==> src/rtl/ps2_pkg.sv <==
// Shared types and constants for the PS/2 keyboard controller decoder.
// Latency: none (declarations and a combinational lookup function only).
// Backpressure: none; the PS/2 link cannot be stalled.
package ps2_pkg;

  typedef enum logic [1:0] {
    ST_IDLE,
    ST_DATA,
    ST_PARITY,
    ST_STOP
  } frame_state_t;

  localparam logic [7:0] SC_EXT = 8'hE0;
  localparam logic [7:0] SC_BRK = 8'hF0;

  // Controller bit positions, shared by c1 and c2.
  localparam logic [3:0] BTN_UP      = 4'd0;
  localparam logic [3:0] BTN_DOWN    = 4'd1;
  localparam logic [3:0] BTN_LEFT    = 4'd2;
  localparam logic [3:0] BTN_RIGHT   = 4'd3;
  localparam logic [3:0] BTN_PUNCH   = 4'd4;
  localparam logic [3:0] BTN_KICK    = 4'd5;
  localparam logic [3:0] BTN_BLOCK   = 4'd6;
  localparam logic [3:0] BTN_JUMP    = 4'd7;
  localparam logic [3:0] BTN_SPECIAL = 4'd8;
  localparam logic [3:0] BTN_START   = 4'd9;

  // Key codes are {ext, scancode}: bit 8 set means the E0 prefix preceded it.
  localparam logic [8:0] KEY_P1_UP      = 9'h01D;  // W
  localparam logic [8:0] KEY_P1_DOWN    = 9'h01B;  // S
  localparam logic [8:0] KEY_P1_LEFT    = 9'h01C;  // A
  localparam logic [8:0] KEY_P1_RIGHT   = 9'h023;  // D
  localparam logic [8:0] KEY_P1_PUNCH   = 9'h02B;  // F
  localparam logic [8:0] KEY_P1_KICK    = 9'h034;  // G
  localparam logic [8:0] KEY_P1_BLOCK   = 9'h033;  // H
  localparam logic [8:0] KEY_P1_JUMP    = 9'h029;  // space
  localparam logic [8:0] KEY_P1_SPECIAL = 9'h02D;  // R
  localparam logic [8:0] KEY_P1_START   = 9'h05A;  // enter
  localparam logic [8:0] KEY_P2_UP      = 9'h175;  // arrow up
  localparam logic [8:0] KEY_P2_DOWN    = 9'h172;  // arrow down
  localparam logic [8:0] KEY_P2_LEFT    = 9'h16B;  // arrow left
  localparam logic [8:0] KEY_P2_RIGHT   = 9'h174;  // arrow right
  localparam logic [8:0] KEY_P2_PUNCH   = 9'h069;  // keypad 1
  localparam logic [8:0] KEY_P2_KICK    = 9'h072;  // keypad 2
  localparam logic [8:0] KEY_P2_BLOCK   = 9'h07A;  // keypad 3
  localparam logic [8:0] KEY_P2_JUMP    = 9'h070;  // keypad 0
  localparam logic [8:0] KEY_P2_SPECIAL = 9'h071;  // keypad .
  localparam logic [8:0] KEY_P2_START   = 9'h15A;  // keypad enter

  typedef struct packed {
    logic       hit;
    logic       p2;
    logic [3:0] idx;
  } key_hit_t;

  function automatic key_hit_t key_lookup(input logic [8:0] code);
    key_hit_t r;
    r = '0;
    case (code)
      KEY_P1_UP:      r = '{1'b1, 1'b0, BTN_UP};
      KEY_P1_DOWN:    r = '{1'b1, 1'b0, BTN_DOWN};
      KEY_P1_LEFT:    r = '{1'b1, 1'b0, BTN_LEFT};
      KEY_P1_RIGHT:   r = '{1'b1, 1'b0, BTN_RIGHT};
      KEY_P1_PUNCH:   r = '{1'b1, 1'b0, BTN_PUNCH};
      KEY_P1_KICK:    r = '{1'b1, 1'b0, BTN_KICK};
      KEY_P1_BLOCK:   r = '{1'b1, 1'b0, BTN_BLOCK};
      KEY_P1_JUMP:    r = '{1'b1, 1'b0, BTN_JUMP};
      KEY_P1_SPECIAL: r = '{1'b1, 1'b0, BTN_SPECIAL};
      KEY_P1_START:   r = '{1'b1, 1'b0, BTN_START};
      KEY_P2_UP:      r = '{1'b1, 1'b1, BTN_UP};
      KEY_P2_DOWN:    r = '{1'b1, 1'b1, BTN_DOWN};
      KEY_P2_LEFT:    r = '{1'b1, 1'b1, BTN_LEFT};
      KEY_P2_RIGHT:   r = '{1'b1, 1'b1, BTN_RIGHT};
      KEY_P2_PUNCH:   r = '{1'b1, 1'b1, BTN_PUNCH};
      KEY_P2_KICK:    r = '{1'b1, 1'b1, BTN_KICK};
      KEY_P2_BLOCK:   r = '{1'b1, 1'b1, BTN_BLOCK};
      KEY_P2_JUMP:    r = '{1'b1, 1'b1, BTN_JUMP};
      KEY_P2_SPECIAL: r = '{1'b1, 1'b1, BTN_SPECIAL};
      KEY_P2_START:   r = '{1'b1, 1'b1, BTN_START};
      default:        r = '0;
    endcase
    return r;
  endfunction

endpackage

==> src/rtl/ps2_frame_rx.sv <==
// PS/2 frame receiver: sync, clock glitch filter, 11-bit frame FSM, watchdog.
// Latency: fall 2+FILTER_LEN cycles after pin edge; byte_valid/frame_err 1 cycle after stop fall.
// Backpressure: none; bytes are single-cycle pulses. PS2_PARITY_CHECK_EN enables odd parity check.
module ps2_frame_rx
  import ps2_pkg::*;
#(
  parameter int FILTER_LEN     = 8,
  parameter int TIMEOUT_CYCLES = 108000
) (
  input  logic       clock,
  input  logic       reset,
  input  logic       ps2_clk,
  input  logic       ps2_dat,
  output logic [7:0] byte_out,
  output logic       byte_valid,
  output logic       frame_err
);

  localparam int FW = $clog2(FILTER_LEN + 1);
  localparam int WW = $clog2(TIMEOUT_CYCLES + 1);

  logic          clk_s1, clk_s2, dat_s1, dat_s2;
  logic          clk_filt, fall;
  logic [FW-1:0] flt_cnt;
  frame_state_t  state, state_n;
  logic [2:0]    bit_cnt;
  logic [7:0]    shreg;
  logic [WW-1:0] wd_cnt;
  logic          accept, err, timeout, par_ok;
`ifdef PS2_PARITY_CHECK_EN
  logic          par_bit;
`endif

  // Two-flop synchronizers; lines idle high so reset to 1.
  always_ff @(posedge clock or posedge reset) begin
    if (reset) begin
      clk_s1 <= 1'b1;
      clk_s2 <= 1'b1;
      dat_s1 <= 1'b1;
      dat_s2 <= 1'b1;
    end else begin
      clk_s1 <= ps2_clk;
      clk_s2 <= clk_s1;
      dat_s1 <= ps2_dat;
      dat_s2 <= dat_s1;
    end
  end

  // Accept a new clock level only after FILTER_LEN consecutive differing samples.
  always_ff @(posedge clock or posedge reset) begin
    if (reset) begin
      clk_filt <= 1'b1;
      flt_cnt  <= '0;
      fall     <= 1'b0;
    end else begin
      fall <= 1'b0;
      if (clk_s2 == clk_filt) begin
        flt_cnt <= '0;
      end else if (flt_cnt == FW'(FILTER_LEN - 1)) begin
        clk_filt <= clk_s2;
        flt_cnt  <= '0;
        fall     <= clk_filt & ~clk_s2;
      end else begin
        flt_cnt <= flt_cnt + FW'(1);
      end
    end
  end

`ifdef PS2_PARITY_CHECK_EN
  assign par_ok = ^{shreg, par_bit};
`else
  assign par_ok = 1'b1;
`endif

  // wd_cnt is the number of cycles since the last fall strobe, so the error
  // pulse lands exactly TIMEOUT_CYCLES after it. A coinciding fall wins.
  assign timeout = (state != ST_IDLE) && !fall && (wd_cnt == WW'(TIMEOUT_CYCLES - 1));

  // Frame FSM next state and accept/error decisions.
  always_comb begin
    state_n = state;
    accept  = 1'b0;
    err     = 1'b0;
    if (timeout) begin
      state_n = ST_IDLE;
      err     = 1'b1;
    end else if (fall) begin
      case (state)
        ST_IDLE: begin
          if (dat_s2) err = 1'b1;
          else        state_n = ST_DATA;
        end
        ST_DATA: begin
          if (bit_cnt == 3'd7) state_n = ST_PARITY;
        end
        ST_PARITY: state_n = ST_STOP;
        ST_STOP: begin
          if (dat_s2 && par_ok) accept = 1'b1;
          else                  err    = 1'b1;
          state_n = ST_IDLE;
        end
        default: state_n = ST_IDLE;
      endcase
    end
  end

  // Frame FSM state register.
  always_ff @(posedge clock or posedge reset) begin
    if (reset) state <= ST_IDLE;
    else       state <= state_n;
  end

  // Shift register, bit counter, watchdog and output pulses.
  always_ff @(posedge clock or posedge reset) begin
    if (reset) begin
      shreg      <= '0;
      bit_cnt    <= '0;
      wd_cnt     <= '0;
      byte_out   <= '0;
      byte_valid <= 1'b0;
      frame_err  <= 1'b0;
`ifdef PS2_PARITY_CHECK_EN
      par_bit    <= 1'b0;
`endif
    end else begin
      byte_valid <= accept;
      frame_err  <= err;
      if (accept) byte_out <= shreg;

      if (timeout) begin
        shreg <= '0;
      end else if (fall) begin
        case (state)
          ST_IDLE: bit_cnt <= '0;
          ST_DATA: begin
            shreg   <= {dat_s2, shreg[7:1]};
            bit_cnt <= bit_cnt + 3'd1;
          end
`ifdef PS2_PARITY_CHECK_EN
          ST_PARITY: par_bit <= dat_s2;
`endif
          default: ;
        endcase
      end

      if (fall)                             wd_cnt <= WW'(1);
      else if (state != ST_IDLE && !timeout) wd_cnt <= wd_cnt + WW'(1);
      else                                  wd_cnt <= '0;
    end
  end

endmodule

==> src/rtl/ps2_controller_decoder.sv <==
// PS/2 keyboard to two 10-bit held-button vectors (c1 player 1, c2 player 2).
// Latency: byte_valid 1 cycle, c1/c2 2 cycles after the stop-bit fall strobe.
// Backpressure: none; every accepted byte is decoded immediately. PS2_PARITY_CHECK_EN passes to the receiver.
module ps2_controller_decoder
  import ps2_pkg::*;
#(
  parameter int FILTER_LEN     = 8,
  parameter int TIMEOUT_CYCLES = 108000
) (
  input  logic       clock,
  input  logic       reset,
  input  logic       ps2_clk,
  input  logic       ps2_dat,
  output logic [9:0] c1,
  output logic [9:0] c2,
  output logic [7:0] byte_out,
  output logic       byte_valid,
  output logic       frame_err
);

  logic     ext, brk;
  key_hit_t key;

  ps2_frame_rx #(
    .FILTER_LEN     (FILTER_LEN),
    .TIMEOUT_CYCLES (TIMEOUT_CYCLES)
  ) u_rx (
    .clock      (clock),
    .reset      (reset),
    .ps2_clk    (ps2_clk),
    .ps2_dat    (ps2_dat),
    .byte_out   (byte_out),
    .byte_valid (byte_valid),
    .frame_err  (frame_err)
  );

  assign key = key_lookup({ext, byte_out});

  // Prefix tracking and level-held button updates; repeats of a make are idempotent.
  always_ff @(posedge clock or posedge reset) begin
    if (reset) begin
      ext <= 1'b0;
      brk <= 1'b0;
      c1  <= '0;
      c2  <= '0;
    end else if (frame_err) begin
      ext <= 1'b0;
      brk <= 1'b0;
    end else if (byte_valid) begin
      if (byte_out == SC_EXT) begin
        ext <= 1'b1;
      end else if (byte_out == SC_BRK) begin
        brk <= 1'b1;
      end else begin
        ext <= 1'b0;
        brk <= 1'b0;
        if (key.hit) begin
          if (key.p2) c2[key.idx] <= ~brk;
          else        c1[key.idx] <= ~brk;
        end
      end
    end
  end

endmodule

==> config.mk <==
export PLATFORM = ihp-sg13g2
export DESIGN_NAME = ps2_controller_decoder
export DESIGN_NICKNAME = d
export VERILOG_FILES = /design/src/rtl/ps2_pkg.sv /design/src/rtl/ps2_frame_rx.sv /design/src/rtl/ps2_controller_decoder.sv
export SDC_FILE = /design/constraint.sdc
export NUM_CORES = 1
export LEC_CHECK = 0
export BUFFER_PORTS_ARGS = -buffer_cell sg13g2_buf_2
export CORE_MARGIN = 22
export CORE_UTILIZATION = 50
export CTS_CLUSTER_DIAMETER = 60
export CTS_CLUSTER_SIZE = 4
export DETAILED_ROUTE_END_ITERATION = 7
export PLACE_DENSITY = 0.71
export SYNTH_ARGS = -nofsm -noshare
export SYNTH_HDL_FRONTEND = slang
export SYNTH_SLANG_ARGS = --single-unit
==> constraint.sdc <==
create_clock -name clock -period 2.45 [get_ports clock]
set_input_delay 0.3675 -clock clock [delete_from_list [all_inputs] [get_ports clock]]
set_output_delay 0.3675 -clock clock [all_outputs]
set_load 0.05 [all_outputs]
==> results list <==
- Input and output buffers added on the ports amount to 33.
- Counting flops and latches in the post-synthesis netlist gives 72.
- Depth of the CTS H-tree: 4
- Critical path data arrival time: 2100 ps
- Global-route wire length before repair: 18200 um
- Number of antenna violations at the first check in global routing: 0
* Power share of the sequential group: 65.0%
- Outcome: finished with violations
- The internal portion of the total power is 2.17 mW.
* Hold Path Stages: 2
* Final-report max-slew violation count: 0
* TritonCTS clock tree: done
- For this run, the register share of the synthesized area comes to 51.5%.
* Slowest stage delay, CP: 300 ps
- For this design the ratio of total power to cell area is 337 nW/um^2.
- Fin. Hold Viols: 0
* Net Count, Synth: 395
- Once routing completed, OpenROAD measured the worst setup slack at 568 ps.
* First-pass DRT Iterations: 5
* Unrepaired setup endpoints after global routing: no
- The worst register-to-register path begins at u_rx.byte_out[4]$_DFFE_PP0P_.
- In this run the horizontal extent of the chip is 161 um.
* Pin slew with the least headroom to its limit: 437 ps
* Number of buffers and inverters on the critical path: 2
- In this run the mean area of a mapped cell was 17.5 um^2.
- Setup fix buffers added after clock tree synthesis: 0
- Upper clock frequency limit: 531 MHz
- Antenna Violating Nets Remaining: 0
- Number of rows in the core area: 30
- Global placement routability congestion: 0.504
- # fillers: 699
* Via count of the first global-routing pass: 2949
- Total DRC errors in the routed layout: 0
- In this run the standard cell core region covers 13200 um^2.
- HPWL after detailed placement: 8680 um
- The die covers 25900 um^2.
* Worst clock skew on the final layout: 6.70 ps
- Global routing usage on Metal4: 0.158%
- Global routing finished with a remaining overflow of 0.
- In this run, distinct cell masters in the synthesized netlist total 31.
- Number of well taps: 0
* Total number of vias: 3007
* Yosys warning total: 1
- The setup path with the least slack is of type flip-flop to flip-flop.
- Entering global routing, the biggest net connects 17 pins.
- The mapped netlist covers 6840 um^2.
* WP data required: 2670 ps
- Metal3 demand-to-capacity share in global routing: 8.56%
- Most used cell along the critical path: buf_1
- The post-route netlist has 11.6% of its cells at a drive strength greater than 1.
- In this run the static leakage power is 392 nW.
* Cell breakdown of the critical path: buf_1, buf_1, nand2b_1, o21ai_1, a22oi_1, nand4_1, nor4_1, mux2_1
- Wire length per cell after detailed routing: 24.4 um
- Capturing element type of the critical path: flip-flop
- Total net switching power: 0.384 mW
* Synthesis-to-layout area growth: 10.7%
- Global routing usage on Metal2: 16.9%
- The number of max-fanout violations in the final report was 1.
- Synthesis produced 391 cells.
- 1st-iter DRT viols: 192
* Setup violations, final: 0
- Element type at the critical path start: flip-flop
* Fraction of power consumed by the clock network: 32.2%
* Overall routed net length: 11300 um
- Clock root buffer: buf_4
* Cell class contributing the biggest share of worst-path delay: simple AND/OR/NAND/NOR gates
* Total inserted antenna cells: 0
- In this run switching power makes up 15.1% of total power.
- For flop-to-flop paths, the worst setup slack is 570 ps.
- Buffer depth of the longest clock path: 2
* Number of buffers inserted during clock tree synthesis: 17
* Pre-CTS setup slack: 593 ps
- Final core utilization: 57.3%
- Top Ports: 34
- Using the TritonRoute via totals, the vias-per-cell ratio works out to 6.48.
* Failing checks: fanout limit
- Starting utilization of the core area: 51.7%
- Share of the clock period used by the worst path: 76.8%
- The largest individual stage delay along the critical path comes from the cell nand4_1.
- Relative contribution of combinational cells to total power: 2.8%
- The min-delay analysis places its worst path in the category input pin to flip-flop.
* Fin crit period: 1880 ps
- After routing, the total negative slack on setup checks comes to 0 ps.
- For hold timing, the worst endpoint is u_rx.clk_s1$_DFF_PP1_.
* Layer carrying the most global-route usage: Metal2
- IR analysis of the VDD net gives a maximum drop of 3880 uV.
* Max_slew headroom: 82.6%
- Vert. Die Dim: 161 um
* Clock latency on the worst-skew pair: 330 ps
- Global routing consumed, over all layers together, 6.14% of the routing resources.
* Sinks on the clock net: 72
- The startpoint identified for the worst hold timing path is ps2_clk.
- Total power: 2.55 mW
* MaxCap Viol Count: 0
* Net total in the final layout: 462
- In this run the worst path has a maximum fanout of 8.
- Clock-pin slew was measured on the worst setup and hold paths at 30 ps.
- Worst R2R Path Depth: 8
- After clock tree synthesis, the repair step resized 0 gates.
- Hold_buf cts: 0
* Post-synth top flop: dfrbpq_1
- The endpoint identified for the worst register-to-register timing path is c1[5]$_DFFE_PP0P_.
## layout by cell type (no fill, tap or decap), types with 4 or more instances in the layout
cell | netlist | final
nor4_1 | 21 | 21
and3_1 | 4 | 4
mux2_1 | 25 | 25
buf_1 | 8 | 31
xnor2_1 | 13 | 13
nor2_1 | 40 | 40
xor2_1 | 8 | 8
nor3_1 | 23 | 23
nand2b_1 | 11 | 11
nor2b_1 | 16 | 16
or2_1 | 5 | 5
buf_2 | 6 | 36
o21ai_1 | 16 | 16
a22oi_1 | 6 | 6
or4_1 | 5 | 5
a21oi_1 | 19 | 19
buf_8 | 1 | 16
dfrbpq_1 | 72 | 72
nand4_1 | 10 | 10
inv_1 | 19 | 27
nand3_1 | 8 | 8
nand3b_1 | 7 | 7
nand2_1 | 24 | 24
a21o_1 | 4 | 4
and2_1 | 9 | 9
## power by group through the flow
stage               Sequential, mW  Clock, mW  Combinational [mW]
floorplan                     1.67          0              0.0532
global placement              1.67          0              0.0707
detailed placement            1.67          0              0.0739
CTS                           1.66      0.834              0.0750
global route                  1.66      0.882              0.0816
finish                        1.66      0.820              0.0724
## metrics by stage
step	instances	hold WS, ps	cell area (um^2)
2_1_floorplan	391	184	6840
3_3_place_gp	439	185	7140
3_5_place_dp	439	191	7140
4_1_cts	464	126	7580
5_1_grt	464	106	7580
6_report	464	138	7580
## final cells by class
type                       instances  area [um^2]  share of cell area [%]
inverter                          19          103                    1.37
sequential                        72         3530                    46.6
multi-input combinational        281         2960                    39.0
timing repair buffer              67          552                    7.28
clock buffer                      17          392                    5.17
clock inverter                     8         43.5                   0.575
## sequential cells by signal (all words and copies together), names as in the netlist
name             count
u_rx.byte_valid      1
u_rx.clk_s1          1
u_rx.clk_s2          1
u_rx.flt_cnt         4
ext                  1
u_rx.bit_cnt         3
u_rx.wd_cnt         17
u_rx.state           2
c2                  10
u_rx.shreg           8
u_rx.byte_out        8
u_rx.frame_err       1
brk                  1
u_rx.dat_s1          1
u_rx.clk_filt        1
u_rx.dat_s2          1
c1                  10
u_rx.fall            1
## logic make-up (layout without fill, tap and decap cells)
kind of cell              Yosys count  count (layout)  share of synthesized area, %
AOI/OAI and AO/OA                  47              47                          6.76
xor gates and xnor gates           21              21                          4.45
buffers and inverters              38             111                          5.25
DFF                                72              72                          51.5
muxes                              25              25                          6.63
and+or+nand+nor                   188             188                          25.4
## per-layer routing
metal / vias up / routed length (um)
Metal5: - / 0
Metal4: 0 / 532
Metal3: 100 / 4460
Metal2: 1339 / 6340
Metal1: 1568 / -
## synthesized netlist by cell type (all sizes together) (6+ instances only)
master,count,area (um^2)
a21oi,19,172
a22oi,6,65.1
and2,9,81.6
buf,19,256
dfrbpq,72,3530
inv,19,103
mux2,25,454
nand2,24,174
nand2b,12,114
nand3,8,72.6
nand3b,7,88.9
nand4,10,109
nor2,40,290
nor2b,16,145
nor3,23,209
nor4,21,229
o21ai,16,145
xnor2,13,189
xor2,8,116
## how the worst max path moves through the flow
stage,startpoint,to,cells past startpoint
detailed placement,u_rx.byte_out[4]$_DFFE_PP0P_,c1[5]$_DFFE_PP0P_,8
CTS,u_rx.byte_out[4]$_DFFE_PP0P_,c1[5]$_DFFE_PP0P_,8
global placement,u_rx.byte_out[4]$_DFFE_PP0P_,c1[5]$_DFFE_PP0P_,8
global route,u_rx.byte_out[4]$_DFFE_PP0P_,c1[5]$_DFFE_PP0P_,8
floorplan,reset,brk$_DFFE_PP0P_,1
finish,u_rx.byte_out[4]$_DFFE_PP0P_,c1[5]$_DFFE_PP0P_,8
No activity file was read; power rests on OpenSTA's default activity.
